==> src/rtl/pam8_rx_demod.sv <==
`default_nettype none
// ============================================================================
// Module   : pam8_rx_demod
// Purpose  : PAM-8 receiver demodulator for 4x-oversampled shaped samples.
//            Acquisition picks the sampling phase with the largest summed
//            magnitude over ACQ_SYMS symbols. Tracking then slices one
//            sample per symbol on that phase into {-7..7 odd} plus an error.
// Ports    : clk        rising-edge clock
//            nrst       asynchronous active-low reset
//            sample_in  signed 16-bit input samples
//            in_valid   sample_in valid strobe
//            restart    one-cycle pulse that forces re-acquisition
//            sym        signed decided symbol
//            sym_err    signed error, sample minus sym*UNIT (17 bit)
//            sym_valid  one-cycle strobe for sym/sym_err
//            locked     high while tracking
//            sel_phase  sampling phase chosen by acquisition
// Revision : 1.0 - initial release
// ============================================================================
module pam8_rx_demod #(
  parameter int UNIT     = 274,
  parameter int ACQ_SYMS = 64
) (
  input  logic               clk,
  input  logic               nrst,
  input  logic signed [15:0] sample_in,
  input  logic               in_valid,
  input  logic               restart,
  output logic signed [3:0]  sym,
  output logic signed [16:0] sym_err,
  output logic               sym_valid,
  output logic               locked,
  output logic [1:0]         sel_phase
);

  typedef enum logic [1:0] {
    ST_ACQ    = 2'd0,
    ST_DECIDE = 2'd1,
    ST_TRACK  = 2'd2
  } state_t;

  localparam logic [7:0]         LAST_SYM = 8'(ACQ_SYMS - 1);
  localparam logic signed [16:0] T2 = 17'(2 * UNIT);
  localparam logic signed [16:0] T4 = 17'(4 * UNIT);
  localparam logic signed [16:0] T6 = 17'(6 * UNIT);
  localparam logic signed [16:0] L1 = 17'(UNIT);
  localparam logic signed [16:0] L3 = 17'(3 * UNIT);
  localparam logic signed [16:0] L5 = 17'(5 * UNIT);
  localparam logic signed [16:0] L7 = 17'(7 * UNIT);

  state_t             state;
  logic [1:0]         phase;
  logic [7:0]         sym_cnt;
  logic [24:0]        energy [4];
  logic signed [15:0] s1_x;
  logic               s1_valid;

  // |sample_in| in 17 bits so that -32768 maps to 32768 without overflow.
  logic [16:0] mag;
  always_comb begin
    mag = {1'b0, sample_in};
    if (sample_in[15]) mag = ~{1'b1, sample_in} + 17'd1;
  end

  // Largest accumulator; strict compare keeps the lowest index on ties.
  logic [1:0]  best_idx;
  logic [24:0] best_val;
  always_comb begin
    best_idx = 2'd0;
    best_val = energy[0];
    for (int i = 1; i < 4; i++) begin
      if (energy[i] > best_val) begin
        best_val = energy[i];
        best_idx = 2'(i);
      end
    end
  end

  // Slicer on the stage-1 sample; thresholds decide upward when x >= T.
  logic signed [16:0] x_ext;
  logic signed [3:0]  dec;
  logic signed [16:0] lvl;
  always_comb begin
    x_ext = {s1_x[15], s1_x};
    if      (x_ext >=  T6) begin dec =  4'sd7; lvl =  L7; end
    else if (x_ext >=  T4) begin dec =  4'sd5; lvl =  L5; end
    else if (x_ext >=  T2) begin dec =  4'sd3; lvl =  L3; end
    else if (x_ext >= 17'sd0) begin dec = 4'sd1; lvl = L1; end
    else if (x_ext >= -T2) begin dec = -4'sd1; lvl = -L1; end
    else if (x_ext >= -T4) begin dec = -4'sd3; lvl = -L3; end
    else if (x_ext >= -T6) begin dec = -4'sd5; lvl = -L5; end
    else                   begin dec = -4'sd7; lvl = -L7; end
  end

  always_ff @(posedge clk or negedge nrst) begin
    if (!nrst) begin
      state     <= ST_ACQ;
      phase     <= 2'd0;
      sym_cnt   <= 8'd0;
      for (int i = 0; i < 4; i++) energy[i] <= 25'd0;
      s1_x      <= 16'sd0;
      s1_valid  <= 1'b0;
      sym       <= 4'sd0;
      sym_err   <= 17'sd0;
      sym_valid <= 1'b0;
      locked    <= 1'b0;
      sel_phase <= 2'd0;
    end else if (restart) begin
      // Drops the current sample and any stage-1 sample still in flight.
      state     <= ST_ACQ;
      phase     <= 2'd0;
      sym_cnt   <= 8'd0;
      for (int i = 0; i < 4; i++) energy[i] <= 25'd0;
      s1_valid  <= 1'b0;
      sym_valid <= 1'b0;
      locked    <= 1'b0;
    end else begin
      if (in_valid) phase <= phase + 2'd1;

      sym_valid <= s1_valid;
      if (s1_valid) begin
        sym     <= dec;
        sym_err <= x_ext - lvl;
      end

      s1_valid <= 1'b0;
      case (state)
        ST_ACQ: begin
          if (in_valid) begin
            energy[phase] <= energy[phase] + {8'd0, mag};
            if (phase == 2'd3) begin
              if (sym_cnt == LAST_SYM) begin
                sym_cnt <= 8'd0;
                state   <= ST_DECIDE;
              end else begin
                sym_cnt <= sym_cnt + 8'd1;
              end
            end
          end
        end
        ST_DECIDE: begin
          sel_phase <= best_idx;
          locked    <= 1'b1;
          state     <= ST_TRACK;
        end
        ST_TRACK: begin
          if (in_valid && (phase == sel_phase)) begin
            s1_x     <= sample_in;
            s1_valid <= 1'b1;
          end
        end
        default: state <= ST_ACQ;
      endcase
    end
  end

endmodule
`default_nettype wire

==> config.mk <==
export PLATFORM = asap7
export DESIGN_NAME = pam8_rx_demod
export DESIGN_NICKNAME = d
export VERILOG_FILES = /design/src/rtl/pam8_rx_demod.sv
export SDC_FILE = /design/constraint.sdc
export NUM_CORES = 1
export LEC_CHECK = 0
export ABC_AREA = 1
export BUFFER_PORTS_ARGS = -buffer_cell BUFx2_ASAP7_75t_R
export CAP_MARGIN = 10
export CORE_MARGIN = 1
export CORE_UTILIZATION = 30
export CORNER = WC
export DETAILED_ROUTE_END_ITERATION = 10
export PLACE_DENSITY = 0.6
export REMOVE_ABC_BUFFERS = 1
export SLEW_MARGIN = 30
export SYNTH_ARGS = -nofsm -noshare
export SYNTH_HDL_FRONTEND = slang
export SYNTH_SLANG_ARGS = --single-unit
export TNS_END_PERCENT = 100
==> constraint.sdc <==
# times in ps, capacitances in fF
create_clock -name clk -period 1020 [get_ports clk]
set_input_delay 102 -clock clk [delete_from_list [all_inputs] [get_ports clk]]
set_output_delay 102 -clock clk [all_outputs]
set_load 5 [all_outputs]
# After elaboration in Yosys (flattened, before gate mapping)
# Index checks and enable logic that the tools add are counted.
# W data, S select, Z words.
[totals]
register_bits = 154
latch_bits = 0
ram_bits = 0
mem_bits_ro = 0
input_bits = 20
out_inout_bits = 25
elab_cells = 103
memories = 0
[op_classes]
n_addsub = 5
mul = 0
div = 0
order_cmp = 12
n_eq_ne = 9
n_shift = 0
mux = 47
bitwise = 3
reduce_logical = 13
[op_table]
columns = ["operator", "n"]
rows = [
  ["$mux W100", 3],
  ["$mux W25", 5],
  ["$bwmux W100", 1],
  ["$mux W17", 5],
  ["$gt A25 B25 Y1", 3],
  ["$ge A16 B12 Y1 const B", 4],
  ["$bmux W25 S2", 1],
  ["$demux W25 S2", 1],
  ["$mux W8", 5],
  ["$ge A16 B11 Y1 const B", 2],
  ["$add A25 B17 Y25", 1],
  ["$mux W11", 2],
  ["$mux W2", 9],
  ["$add A17 B1 Y17 const B", 1],
  ["$not A17 Y17", 1],
  ["$sub A16 B17 Y17", 1],
  ["$ge A16 B1 Y1 const B", 1],
  ["$mux W4", 4],
  ["$mux W10", 1],
  ["$ne A3 B3 Y1 const B", 3],
  ["$add A8 B1 Y8 const B", 1],
  ["$eq A8 B6 Y1 const B", 1],
  ["$reduce_bool A2 Y1", 4],
  ["$mux W1", 7],
  ["other kinds (16)", 22],
]

# Longest topological paths before layout
# Gate-level depths: netlist (run 1).
[depth]
depth_word = 9
mapped_depth = 34
ltp_nobuf = 29

# Worst setup path before layout (run 1)
# OpenSTA, ideal clock, no wires.
[synth_timing]
kind = "flip-flop to flip-flop"
start = "register phase[1]"
end = "register energy[23] (netlist bit)"
setup_time_ps = 41.6
t_arrival_ps = 987.2
t_required_ps = 978.4
slack_ps = -8.7
path_stages_with_launch = 24
n_path_buf = 4
synth_period_minus_slack_ps = 1028.7
path_cell_list = "DFFASRHQNx1 -> BUFx2 -> NOR2x1 -> BUFx2 -> BUFx2 -> BUFx2 -> AO22x1 -> AO221x1 -> NAND2x1 -> FAx1 -> FAx1 -> FAx1 -> AO21x1 -> AND2x2 -> AOI21x1 -> OAI21x1 -> NAND3x1 -> AOI21x1 -> OAI21x1 -> NOR3x1 -> NAND3x1 -> NOR3x1 -> XOR2x2 -> OAI22x1"
[synth_between]
elab_chain_len = 9
[synth_rtl]
columns = ["element", "line_no", "rtl"]
rows = [
  ["from (decl)", "52", "logic [1:0] phase;"],
  ["from (signal assigned)", "118", "if (in_valid) phase <= phase + 2'd1;"],
  ["$not A2 Y3 (implied by the code) *", "130", "energy[phase] <= energy[phase] + {8'd0, mag};"],
  ["$bmux W25 S2 (tied with other cells)", "130", ""],
  ["$mux W25 (implied by the code) / $logic_and A1 B1 Y1 (equally long branches)", "130", ""],
  ["$mux W25 (implied by the code)", "130", ""],
  ["$add A25 B17 Y25 / $demux W25 S2 (equally long branches)", "130", ""],
  ["$bwmux W100 *", "130", ""],
  ["$mux W100 *", "129", "if (in_valid) begin"],
  ["$mux W100 *", "127", "case (state)"],
  ["$mux W100 *", "108", "end else if (restart) begin"],
  ["to (signal, indexed assignment)", "130", ""],
  ["to (decl)", "54", "logic [24:0] energy [4];"],
]
# Every way passes the cells marked *; elsewhere a longest branch is shown, timed or not. The select of a mux whose other input is x is not followed.
# A chain may end at the register's enable or synchronous reset.

# Worst setup path in the final report (run 1)
[layout_timing]
start = "register energy[99] (netlist bit)"
end = "register sel_phase[1]"
[layout_between]
elab_chain_len = 6
[layout_rtl]
columns = ["element", "line_no", "rtl"]
rows = [
  ["$gt A25 B25 Y1", "72", "if (energy[i] > best_val) begin"],
  ["$mux W25 *", "72", ""],
  ["$gt A25 B25 Y1", "72", ""],
  ["$mux W25", "72", ""],
  ["$gt A25 B25 Y1", "72", ""],
  ["$mux W2 *", "72", ""],
  ["to (signal assigned)", "142", "sel_phase <= best_idx;"],
  ["to (decl)", "33", "output logic [1:0] sel_phase"],
]
# Every way passes the cells marked *; elsewhere a longest branch is shown, timed or not.

==> results of run 1 <==
[metrics by stage]
stage	setup WS (ps)	setup TNS, ps
5_1_grt	-76.4	-153
3_3_place_gp	-43.7	-87.5
4_1_cts	-27.1	-52.8
3_5_place_dp	-55.4	-109
2_1_floorplan	-655	-1308
6_report	-40.0	-79.6
[worst max-delay path: cells and delay by family (launching register included)]
kind	cells	cell delay (ps)
XOR/XNOR	1	75
AND/OR/NAND/NOR	17	454
buffers and inverters	4	158
flip-flops	1	106
AO/OA/AOI/OAI	7	217
[cells in the mapped netlist (9+ instances only)]
| library cell | number |
|---|---|
| DFFASRHQNx1 | 153 |
| AO221x1 | 27 |
| OAI21x1 | 86 |
| OAI22x1 | 23 |
| XOR2x2 | 61 |
| AND3x1 | 36 |
| NAND2x1 | 319 |
| XNOR2x2 | 24 |
| AND2x2 | 35 |
| BUFx6f | 13 |
| NAND3x1 | 13 |
| BUFx2 | 65 |
| INVx1 | 283 |
| OA21x2 | 10 |
| OR3x1 | 14 |
| AO32x1 | 9 |
| AOI21x1 | 148 |
| AO21x1 | 75 |
| NOR2x1 | 236 |
| BUFx3 | 14 |
| NAND2x2 | 9 |
| AO22x1 | 97 |
[power by group through the flow]
stage / Clock (mW) / Combinational, mW / Sequential [mW]
floorplan: 0 / 0.419 / 0.106
global placement: 0 / 0.539 / 0.104
detailed placement: 0 / 0.546 / 0.104
CTS: 0.169 / 0.622 / 0.103
global route: 0.175 / 0.655 / 0.103
finish: 0.168 / 0.628 / 0.103
[cells in the final DEF, fill, tap and decap left out, types with 49 or more instances in the layout]
cell type	count
AO21x1	75
AO22x1	97
AOI21x1	148
BUFx2	289
BUFx3	49
DFFASRHQNx1	153
INVx1	281
NAND2x1	294
NOR2x1	232
OAI21x1	86
TIEHIx1	153
XOR2x2	61
[cell type report]
class / count / share of cell area
repair buffers: 376 / 0.125
multi-input cells: 1278 / 0.527
clock inverters: 8 / 0.00360
clock buffers: 24 / 0.0233
inverters: 287 / 0.0480
well taps: 248 / 0.0274
flip-flops and latches: 153 / 0.220
tie cells: 153 / 0.0254
[cell families (layout without fill, tap and decap cells)]
group / after synthesis / count (layout)
compound gates: 484 / 484
xor+xnor: 94 / 94
fa+ha+maj: 12 / 12
buf+inv: 385 / 695
flops: 153 / 153
other cells: 1 / 153
simple gates: 688 / 688
[layer usage]
layer,global-route usage,vias up,wire [um]
M1,-,6577,-
M2,0.190,9530,2110
M3,0.178,987,2930
M4,0.0204,92,572
M5,0.0144,0,93
M6,0,0,0
M7,0,-,0
[flip-flops by register name, summed over array words and instances, names as in the netlist]
| register | flops |
|---|---|
| energy | 100 |
| locked | 1 |
| phase | 2 |
| s1_valid | 1 |
| s1_x | 16 |
| sel_phase | 2 |
| state | 2 |
| sym | 4 |
| sym_cnt | 8 |
| sym_err | 16 |
| sym_valid | 1 |
[repair_timing]
action | 4_1_cts | 5_1_grt
setup endpoints to repair | 8 | 14
hold endpoints to repair | 25 | 2
cloned | 9 | 1
hold buffers | 1 | 1
setup buffers | 34 | 8
resized for setup | 81 | 13
pin swaps | 72 | 25
[worst min-delay path by stage]
stage / cells past startpoint / end
after detailed placement: 1 / sym[0]$_DFFE_PN0P_
after floorplan: 0 / energy[0]$_DFFE_PN0P_
after global routing: 2 / s1_x[4]$_DFFE_PN0P_
after CTS: 2 / sym_err[14]$_DFFE_PN0P_
after global placement: 1 / sym[0]$_DFFE_PN0P_
final: 2 / s1_x[4]$_DFFE_PN0P_
==> summary.txt, run 1 <==
Critical path
  • RR Startpoint: energy[99]$_DFFE_PN0P_
  • Critical Path Source Type: flip-flop
  • Worst path slowest cell: DFFASRHQNx1
  • Critical path endpoint category: flip-flop
  • Required time worst endpoint: 1103 ps
  • Worst setup path startpoint: energy[99]$_DFFE_PN0P_
  • CP Max Fanout: 8
  • R2r endpoint: sel_phase[1]$_DFFE_PN0P_
  • CP Class: flip-flop to flip-flop
  • R2R Setup Slk: -40 ps
  • Critical Path Sink: sel_phase[1]$_DFFE_PN0P_
  • CP peak stage delay: 106 ps
  • Critical path arrival: 1143 ps
  • Most used cell, CP: NAND2x1
  • Worst reg2reg path depth: 29

Layout
  • Fraction of layout cells with a size suffix above 1: 0.264
  • Net count reported at finish: 2292
  • P&R area growth vs syn: 21.7%
  • Final core utilization: 0.367
  • Fillers: 3484
  • Register Area: 58.0 um2
  • Finished Cell Area: 264 um2
  • Non-filler cells, final: 2527
  • Area occupied by multi-input gates: 139 um2
  • N_diodes: 0

Die
  • Floorplan core area: 717 um2
  • DIE AREA: 834 um2
  • Die Ht: 28.9 um
  • Cell Rows: 99
  • Initial core utilization: 0.302
  • # IOs: 45
  • Die Span X: 28.9 um

Timing
  • RSZ-0062 raised after global routing: yes
  • Final Cycle Share: 1.04
  • Slew Limit Fails: 0
  • Final worst slack: -40.0 ps
  • Setup-failing EPs final: 2
  • Final Hold Viols: 0
  • Slew @ Worst Pin: 202 ps
  • Final min period: 1060 ps
  • Fmax: 0.943 GHz
  • Max_slew headroom: 0.369
  • Hold slack: 24.1 ps
  • Fin Clk Skew: 8.87 ps

Clocking
  • Clock Latency Late Sink: 119 ps
  • Clock tree buffer depth: 2
  • CTS buffer count: 17
  • Clk pin slew, worst setup/hold paths: 19 ps
  • CTS tree: built
  • CTS Sinks: 153
  • Number of H-tree levels: 4
  • Clk Tree Root Cell: BUFx8

Yosys
  • Asr flop ratio synth: 1.00
  • Mapped Area: 217 um2
  • Adder-cell share of the synthesized area: 0.00929
  • Area fraction in and, or, nand and nor cells after synthesis: 0.289
  • Synth Register Bits: 153
  • Seq/Total Area, Yosys: 0.268
  • Netlist cell types: 41
  • Avg Inst Size Synth: 0.119 um2
  • Largest area contributor in the netlist: DFFASRHQNx1
  • Cells after synthesis: 1817
  • Main combinational cell family by area after synthesis: simple AND/OR/NAND/NOR gates
  • Warnings, synthesis: 1
  • Area contributors post-synth: DFFASRHQNx1 (27%), NAND2x1 (13%), NOR2x1 (9.5%)
  • Most used DFF post-synth: DFFASRHQNx1
  • Top cell type's share of synthesized area: 0.268
  • Xor/xnor share of the synthesized area: 0.0702
  • Post-synthesis compound-gate area fraction: 0.264

Power and ir drop
  • Power Internal: 474 uW
  • LEAKAGE: 3090 nW
  • Switching part of the total power: 0.469
  • Cell Pwr Density: 3410 nW/um2
  • Gate power share: 0.699
  • Clock power share: 0.187
  • P_sw: 421 uW
  • VDD IR-drop max: 1730 uV
  • Fraction of power consumed by sequential logic: 0.114
  • Total Power: 898 uW

Place
  • Port Buffer Count: 44
  • Cells after DPL: 2439
  • Final GP Congestion: 0.597
  • Placed Area: 247 um2
  • Final HPWL DP: 4290 um

Global route
  • Number of global-route vias before repair: 16008
  • Pin count of the biggest net entering global routing: 37
  • Gr ovfl total: 0
  • Gr usage total: 0.0832
  • First-pass GRT wire length: 8600 um

Min path
  • Hold_sp: sample_in[4]
  • Class of the worst hold path: input port to flip-flop

Routing
  • Initial detailed-routing violation count: 355
  • DRC: 0
  • DRT Wirelength: 5700 um
  • Drt first pass iters: 4
  • DR vias: 17186
  • Post-DRT Antenna Nets: 0
  • Vias/cell: 6.80
  • Wire per inst: 2.26 um

Run status
  • Violated checks: negative setup slack
  • Status: complete, but fails checks

Flow run
  • Total of max-cap violations: 0
No activity file was read; power rests on OpenSTA's default activity.
==> run 2: changes to the inputs <==
--- a/config.mk
+++ b/config.mk
@@ -6,13 +6,15 @@
 export NUM_CORES = 1
 export LEC_CHECK = 0
 export ABC_AREA = 1
-export BUFFER_PORTS_ARGS = -buffer_cell BUFx2_ASAP7_75t_R
 export CAP_MARGIN = 10
+export CELL_PAD_IN_SITES_DETAIL_PLACEMENT = 0
+export CELL_PAD_IN_SITES_GLOBAL_PLACEMENT = 2
 export CORE_MARGIN = 1
 export CORE_UTILIZATION = 30
 export CORNER = WC
 export DETAILED_ROUTE_END_ITERATION = 10
-export PLACE_DENSITY = 0.6
+export DONT_BUFFER_PORTS = 1
+export PLACE_DENSITY = 0.77
 export REMOVE_ABC_BUFFERS = 1
 export SLEW_MARGIN = 30
 export SYNTH_ARGS = -nofsm -noshare
==> run 2 against run 1 <==
  * The run still ends with negative setup slack unresolved
  * Sequential power about the same
  * Non-clock buffer count decreased by 31
  * Sequential cell count is the same
  * Critical path type unchanged
  * Critical endpoint unchanged
  * Largest cell class unchanged
==> summary.txt, run 2 (synthesis gave the netlist of run 1 again) <==
Critical path
  • Worst path slowest cell: DFFASRHQNx1
  • Required time worst endpoint: 1103 ps
  • CP Max Fanout: 8
  • RR Startpoint: energy[87]$_DFFE_PN0P_
  • Critical path endpoint category: flip-flop
  • Worst setup path startpoint: energy[87]$_DFFE_PN0P_
  • Worst reg2reg path depth: 31
  • Critical path arrival: 1146 ps
  • CP peak stage delay: 102 ps
  • Most used cell, CP: OAI21x1
  • Critical Path Source Type: flip-flop
  • CP Class: flip-flop to flip-flop

Power and ir drop
  • LEAKAGE: 3040 nW
  • VDD IR-drop max: 2410 uV
  • Cell Pwr Density: 3370 nW/um2
  • Total Power: 879 uW

Timing
  • Final worst slack: -43.2 ps
  • Final min period: 1063 ps
  • Final Cycle Share: 1.04
  • RSZ-0062 raised after global routing: yes
  • Fin Clk Skew: 10.1 ps
  • Final Hold Viols: 0
  • Hold slack: 9.93 ps
  • Max_slew headroom: 0.380
  • Slew @ Worst Pin: 198 ps
  • Slew Limit Fails: 0
  • Fmax: 0.941 GHz
  • Setup-failing EPs final: 2

Routing
  • Post-DRT Antenna Nets: 0
  • DR vias: 17023
  • Wire per inst: 2.32 um
  • Vias/cell: 6.82
  • Initial detailed-routing violation count: 315
  • Drt first pass iters: 4
  • DRC: 0
  • DRT Wirelength: 5800 um

Layout
  • Largest regs: energy x100, s1_x x16, sym_err x16
  • Register with the most flip-flops: energy
  • Max reg flops: 100
  • Commonest cells after routing, fill and taps aside: NAND2x1 (300), INVx1 (279), BUFx2 (252)
  • Commonest non-fill, non-tap cell in the layout: NAND2x1
  • Fraction of layout cells with a size suffix above 1: 0.253
  • Net count reported at finish: 2261
  • N_diodes: 0
  • Non-filler cells, final: 2496
  • P&R area growth vs syn: 20.5%

Die
  • # IOs: 45
  • DIE AREA: 834 um2
  • Initial core utilization: 0.302
  • Cell Rows: 99
  • Die Ht: 28.9 um
  • Floorplan core area: 717 um2
  • Die Span X: 28.9 um

Place
  • Cells after DPL: 2385
  • Final HPWL DP: 4420 um
  • Port Buffer Count: 0
  • Final GP Congestion: 0.593

Clocking
  • Clk pin slew, worst setup/hold paths: 21 ps
  • CTS tree: built
  • Number of H-tree levels: 4
  • Clock Latency Late Sink: 121 ps
  • CTS Sinks: 153
  • CTS buffer count: 17
  • Clk Tree Root Cell: BUFx8
  • Clock tree buffer depth: 2

Min path
  • Hold_sp: in_valid
  • WHS Path Cells: 3
  • Class of the worst hold path: input port to flip-flop

Global route
  • Number of global-route vias before repair: 15270
  • Pin count of the biggest net entering global routing: 154
  • First-pass GRT wire length: 8500 um
  • Gr ovfl total: 0
  • Gr usage total: 0.0827

Run status
  • Violated checks: negative setup slack
  • Status: complete, but fails checks

Flow run
  • Total of max-cap violations: 0
[run 2: cell count changes in the layout (fill, tap and decap cells not counted), moves of 5 or more]
cell	previous run	this run
BUFx10	1	6
NAND2x2	34	28
NAND2x1	294	300
BUFx2	289	252
BUFx12f	11	3
BUFx3	49	60
[run 2: area by class of cell]
| class | instances | area [um2] |
|---|---|---|
| tie cells | 153 | 6.69 |
| clock buffers | 18 | 5.51 |
| multi-input cells | 1278 | 139 |
| repair buffers | 345 | 29.7 |
| fillers | 3599 | 456 |
| clock inverters | 14 | 2.61 |
| well taps | 248 | 7.23 |
| inverters | 287 | 12.7 |
| flip-flops and latches | 153 | 58.0 |
[run 2: critical path: cells and delay by family (launching register included)]
| family | cells | cell delay [ps] |
|---|---|---|
| xor+xnor | 1 | 45 |
| compound gates | 14 | 372 |
| simple gates | 8 | 198 |
| flops | 1 | 102 |
| buf+inv | 8 | 294 |
[run 2: power by group]
group          switching (mW)  internal, mW
Sequential            0.00648        0.0957
Combinational           0.343         0.259
Clock                  0.0721        0.0989
[run 2: layer usage]
| metal | track usage | routed length (um) | vias up |
|---|---|---|---|
| M6 | 0 | 0 | 0 |
| M1 | - | - | 6515 |
| M4 | 0.0205 | 474 | 61 |
| M7 | 0 | 0 | - |
| M5 | 0.0156 | 87 | 0 |
| M3 | 0.173 | 2950 | 801 |
| M2 | 0.192 | 2290 | 9646 |
[run 2: path summary, 6_finish.rpt]
kind	slack, ps	end
hold reg to reg	82	sym[0]$_DFFE_PN0P_
hold / removal	10	phase[0]$_DFFE_PN0P_
setup reg to reg	-43	sel_phase[1]$_DFFE_PN0P_
min in group asynchronous	12	sym_err[12]$_DFFE_PN0P_
setup / recovery	-43	sel_phase[1]$_DFFE_PN0P_
max in group asynchronous	868	state[1]$_DFFE_PN0P_
[run 2: per-stage QoR]
step | setup slack [ps] | utilization | setup TNS, ps | cell area [um2]
after floorplan | -655 | - | -1308 | 214
after global placement | -33.2 | 0.338 | -65.9 | 243
after detailed placement | -41.0 | 0.338 | -81.1 | 243
after CTS | -28.0 | 0.352 | -55.8 | 253
after global routing | -76.2 | 0.364 | -157 | 261
final | -43.2 | 0.364 | -86.3 | 261
[run 2: what timing repair did]
item | 4_1_cts | 5_1_grt
pin swaps | 9 | 57
endpoints found under the setup margin | 2 | 14
setup buffers | 6 | 58
hold endpoints to repair | 161 | 46
cloned | 2 | 3
hold buffers | 8 | 1
==> run 3: changes to the inputs <==
--- a/config.mk
+++ b/config.mk
@@ -12,6 +12,7 @@
 export CORE_MARGIN = 1
 export CORE_UTILIZATION = 30
 export CORNER = WC
+export CTS_BUF_LIST = BUFx4_ASAP7_75t_R
 export DETAILED_ROUTE_END_ITERATION = 10
 export DONT_BUFFER_PORTS = 1
 export PLACE_DENSITY = 0.77
==> run 3 against run 2 <==
  * The run still ends with negative setup slack unresolved
  * Global-route usage grew 0.24 points
  * Via count shrank 0.30%
  * Die area is the same
  * Register-to-register slack gained 8 ps
  * Sequential power is essentially flat
  * Final cell count grew 0.44%
  * Routed wire length grew 1.1%
  * Critical endpoint unchanged
  * Largest power group unchanged
==> summary.txt, run 3 (synthesis gave the netlist of run 1 again) <==
Layout
  • Finished Cell Area: 259 um2
  • Commonest non-fill, non-tap cell in the layout: NAND2x1
  • P&R area growth vs syn: 19.5%
  • Net count reported at finish: 2272
  • Commonest cells after routing, fill and taps aside: NAND2x1 (289), INVx1 (279), BUFx2 (266)
  • Fraction of layout cells with a size suffix above 1: 0.261
  • Register with the most flip-flops: energy
  • Final core utilization: 0.361
  • Largest regs: energy x100, s1_x x16, sym_err x16
  • N_diodes: 0
  • Max reg flops: 100

Min path
  • Class of the worst hold path: input port to flip-flop

Place
  • Final GP Congestion: 0.593
  • Port Buffer Count: 0
  • Final HPWL DP: 4420 um
  • Placed Area: 243 um2

Timing
  • Final min period: 1055 ps
  • Slew Limit Fails: 0
  • Fmax: 0.948 GHz
  • Setup-failing EPs final: 2
  • RSZ-0062 raised after global routing: yes
  • Hold slack: 16.0 ps
  • Final Cycle Share: 1.03
  • Final worst slack: -35.0 ps
  • Max_slew headroom: 0.374
  • Setup TNS: -70.0 ps
  • Final Hold Viols: 0
  • Slew @ Worst Pin: 200 ps
  • Fin Clk Skew: 11.4 ps

Critical path
  • Worst path slowest cell: DFFASRHQNx1
  • Required time worst endpoint: 1119 ps
  • Worst setup path startpoint: energy[61]$_DFFE_PN0P_
  • CP Class: flip-flop to flip-flop
  • Critical path endpoint category: flip-flop
  • CP Max Fanout: 15
  • Critical path arrival: 1154 ps
  • R2r endpoint: sel_phase[1]$_DFFE_PN0P_
  • CP peak stage delay: 107 ps
  • Critical Path Source Type: flip-flop
  • R2R Setup Slk: -35 ps
  • RR Startpoint: energy[61]$_DFFE_PN0P_
  • Most used cell, CP: AOI21x1
  • Critical Path Sink: sel_phase[1]$_DFFE_PN0P_
  • Worst reg2reg path depth: 32

Clocking
  • Clock Latency Late Sink: 130 ps
  • CTS buffer count: 17
  • Clk pin slew, worst setup/hold paths: 44 ps
  • Clk Tree Root Cell: BUFx4
  • Number of H-tree levels: 4
  • CTS Sinks: 153
  • CTS tree: built
  • Clock tree buffer depth: 2

Global route
  • First-pass GRT wire length: 8720 um
  • Number of global-route vias before repair: 15590
  • Gr ovfl total: 0
  • Pin count of the biggest net entering global routing: 154
  • Gr usage total: 0.0851

Routing
  • Wire per inst: 2.34 um
  • DRC: 0
  • Drt first pass iters: 5
  • DRT Wirelength: 5860 um
  • Initial detailed-routing violation count: 352
  • DR vias: 16972
  • Vias/cell: 6.77
  • Post-DRT Antenna Nets: 0

Flow run
  • Total of max-cap violations: 0

Die
  • Cell Rows: 99
  • # IOs: 45
  • Initial core utilization: 0.302
  • Die Ht: 28.9 um
  • Floorplan core area: 717 um2
  • Die Span X: 28.9 um
  • DIE AREA: 834 um2

Run status
  • Violated checks: negative setup slack
  • Status: complete, but fails checks

Power and ir drop
  • LEAKAGE: 2970 nW
  • Cell Pwr Density: 3100 nW/um2
  • VDD IR-drop max: 1770 uV
  • Total Power: 802 uW
run 3: cell count changes in the layout (fill, tap and decap cells not counted), sizes merged:
cell / change
BUF: +10
INV: +1
run 3: cell type report:
cell class	instances	area, um2
clock inverter	15	2.67
clock buffer	17	1.74
inverter	287	12.7
sequential	153	58.0
fill	3605	458
timing repair buffer	356	30.9
multi-input combinational	1278	139
tie	153	6.69
tap	248	7.23
run 3: per-layer routing:
layer  vias up  routed length [um]  part of all wire  global-route usage
M7           -                   0                 0                   0
M6           0                   0                 0                   0
M5           0                  85             0.015              0.0152
M4          72                 487             0.083              0.0220
M3         776                2990              0.51               0.180
M2        9589                2300              0.39               0.195
M1        6535                   -                 -                   -
run 3: worst min-delay path by stage:
stage | end | depth (start not counted) | slack (ps) | startpoint
2_1_floorplan | energy[0]$_DFFE_PN0P_ | 0 | 74 | nrst
3_3_place_gp | sym[0]$_DFFE_PN0P_ | 1 | 82 | sym[0]$_DFFE_PN0P_
3_5_place_dp | sym_err[15]$_DFFE_PN0P_ | 1 | 84 | sym_err[15]$_DFFE_PN0P_
4_1_cts | s1_x[5]$_DFFE_PN0P_ | 3 | 0.6 | sample_in[5]
5_1_grt | energy[75]$_DFFE_PN0P_ | 2 | 2 | sample_in[0]
6_report | energy[98]$_DFFE_PN0P_ | 2 | 16 | restart
run 3: stage by stage:
step	instances	worst slack (ps)
finish	2507	-35.0
global route	2507	-74.4
CTS	2478	-27.3
detailed placement	2385	-41.0
global placement	2385	-33.2
floorplan	1871	-655
run 3: worst max-delay path, delay by kind of cell (launching register included):
family                 cells  cell delay [ps]
AO/OA/AOI/OAI             10              239
XOR/XNOR                   1               50
AND/OR/NAND/NOR           12              303
buffers and inverters      9              302
flip-flops                 1              107
run 3: where the power goes:
group / switching, mW / internal, mW
clock network: 0.0621 / 0.0317
logic: 0.345 / 0.259
registers: 0.00641 / 0.0947
run 3: timing repair:
item                                   in CTS  in global routing
setup endpoints to repair                   2                 14
cloned                                      9                  0
hold buffers                               20                  8
endpoints found under the hold margin     167                 53
setup buffers                              32                 19
pin swaps                                  51                 52
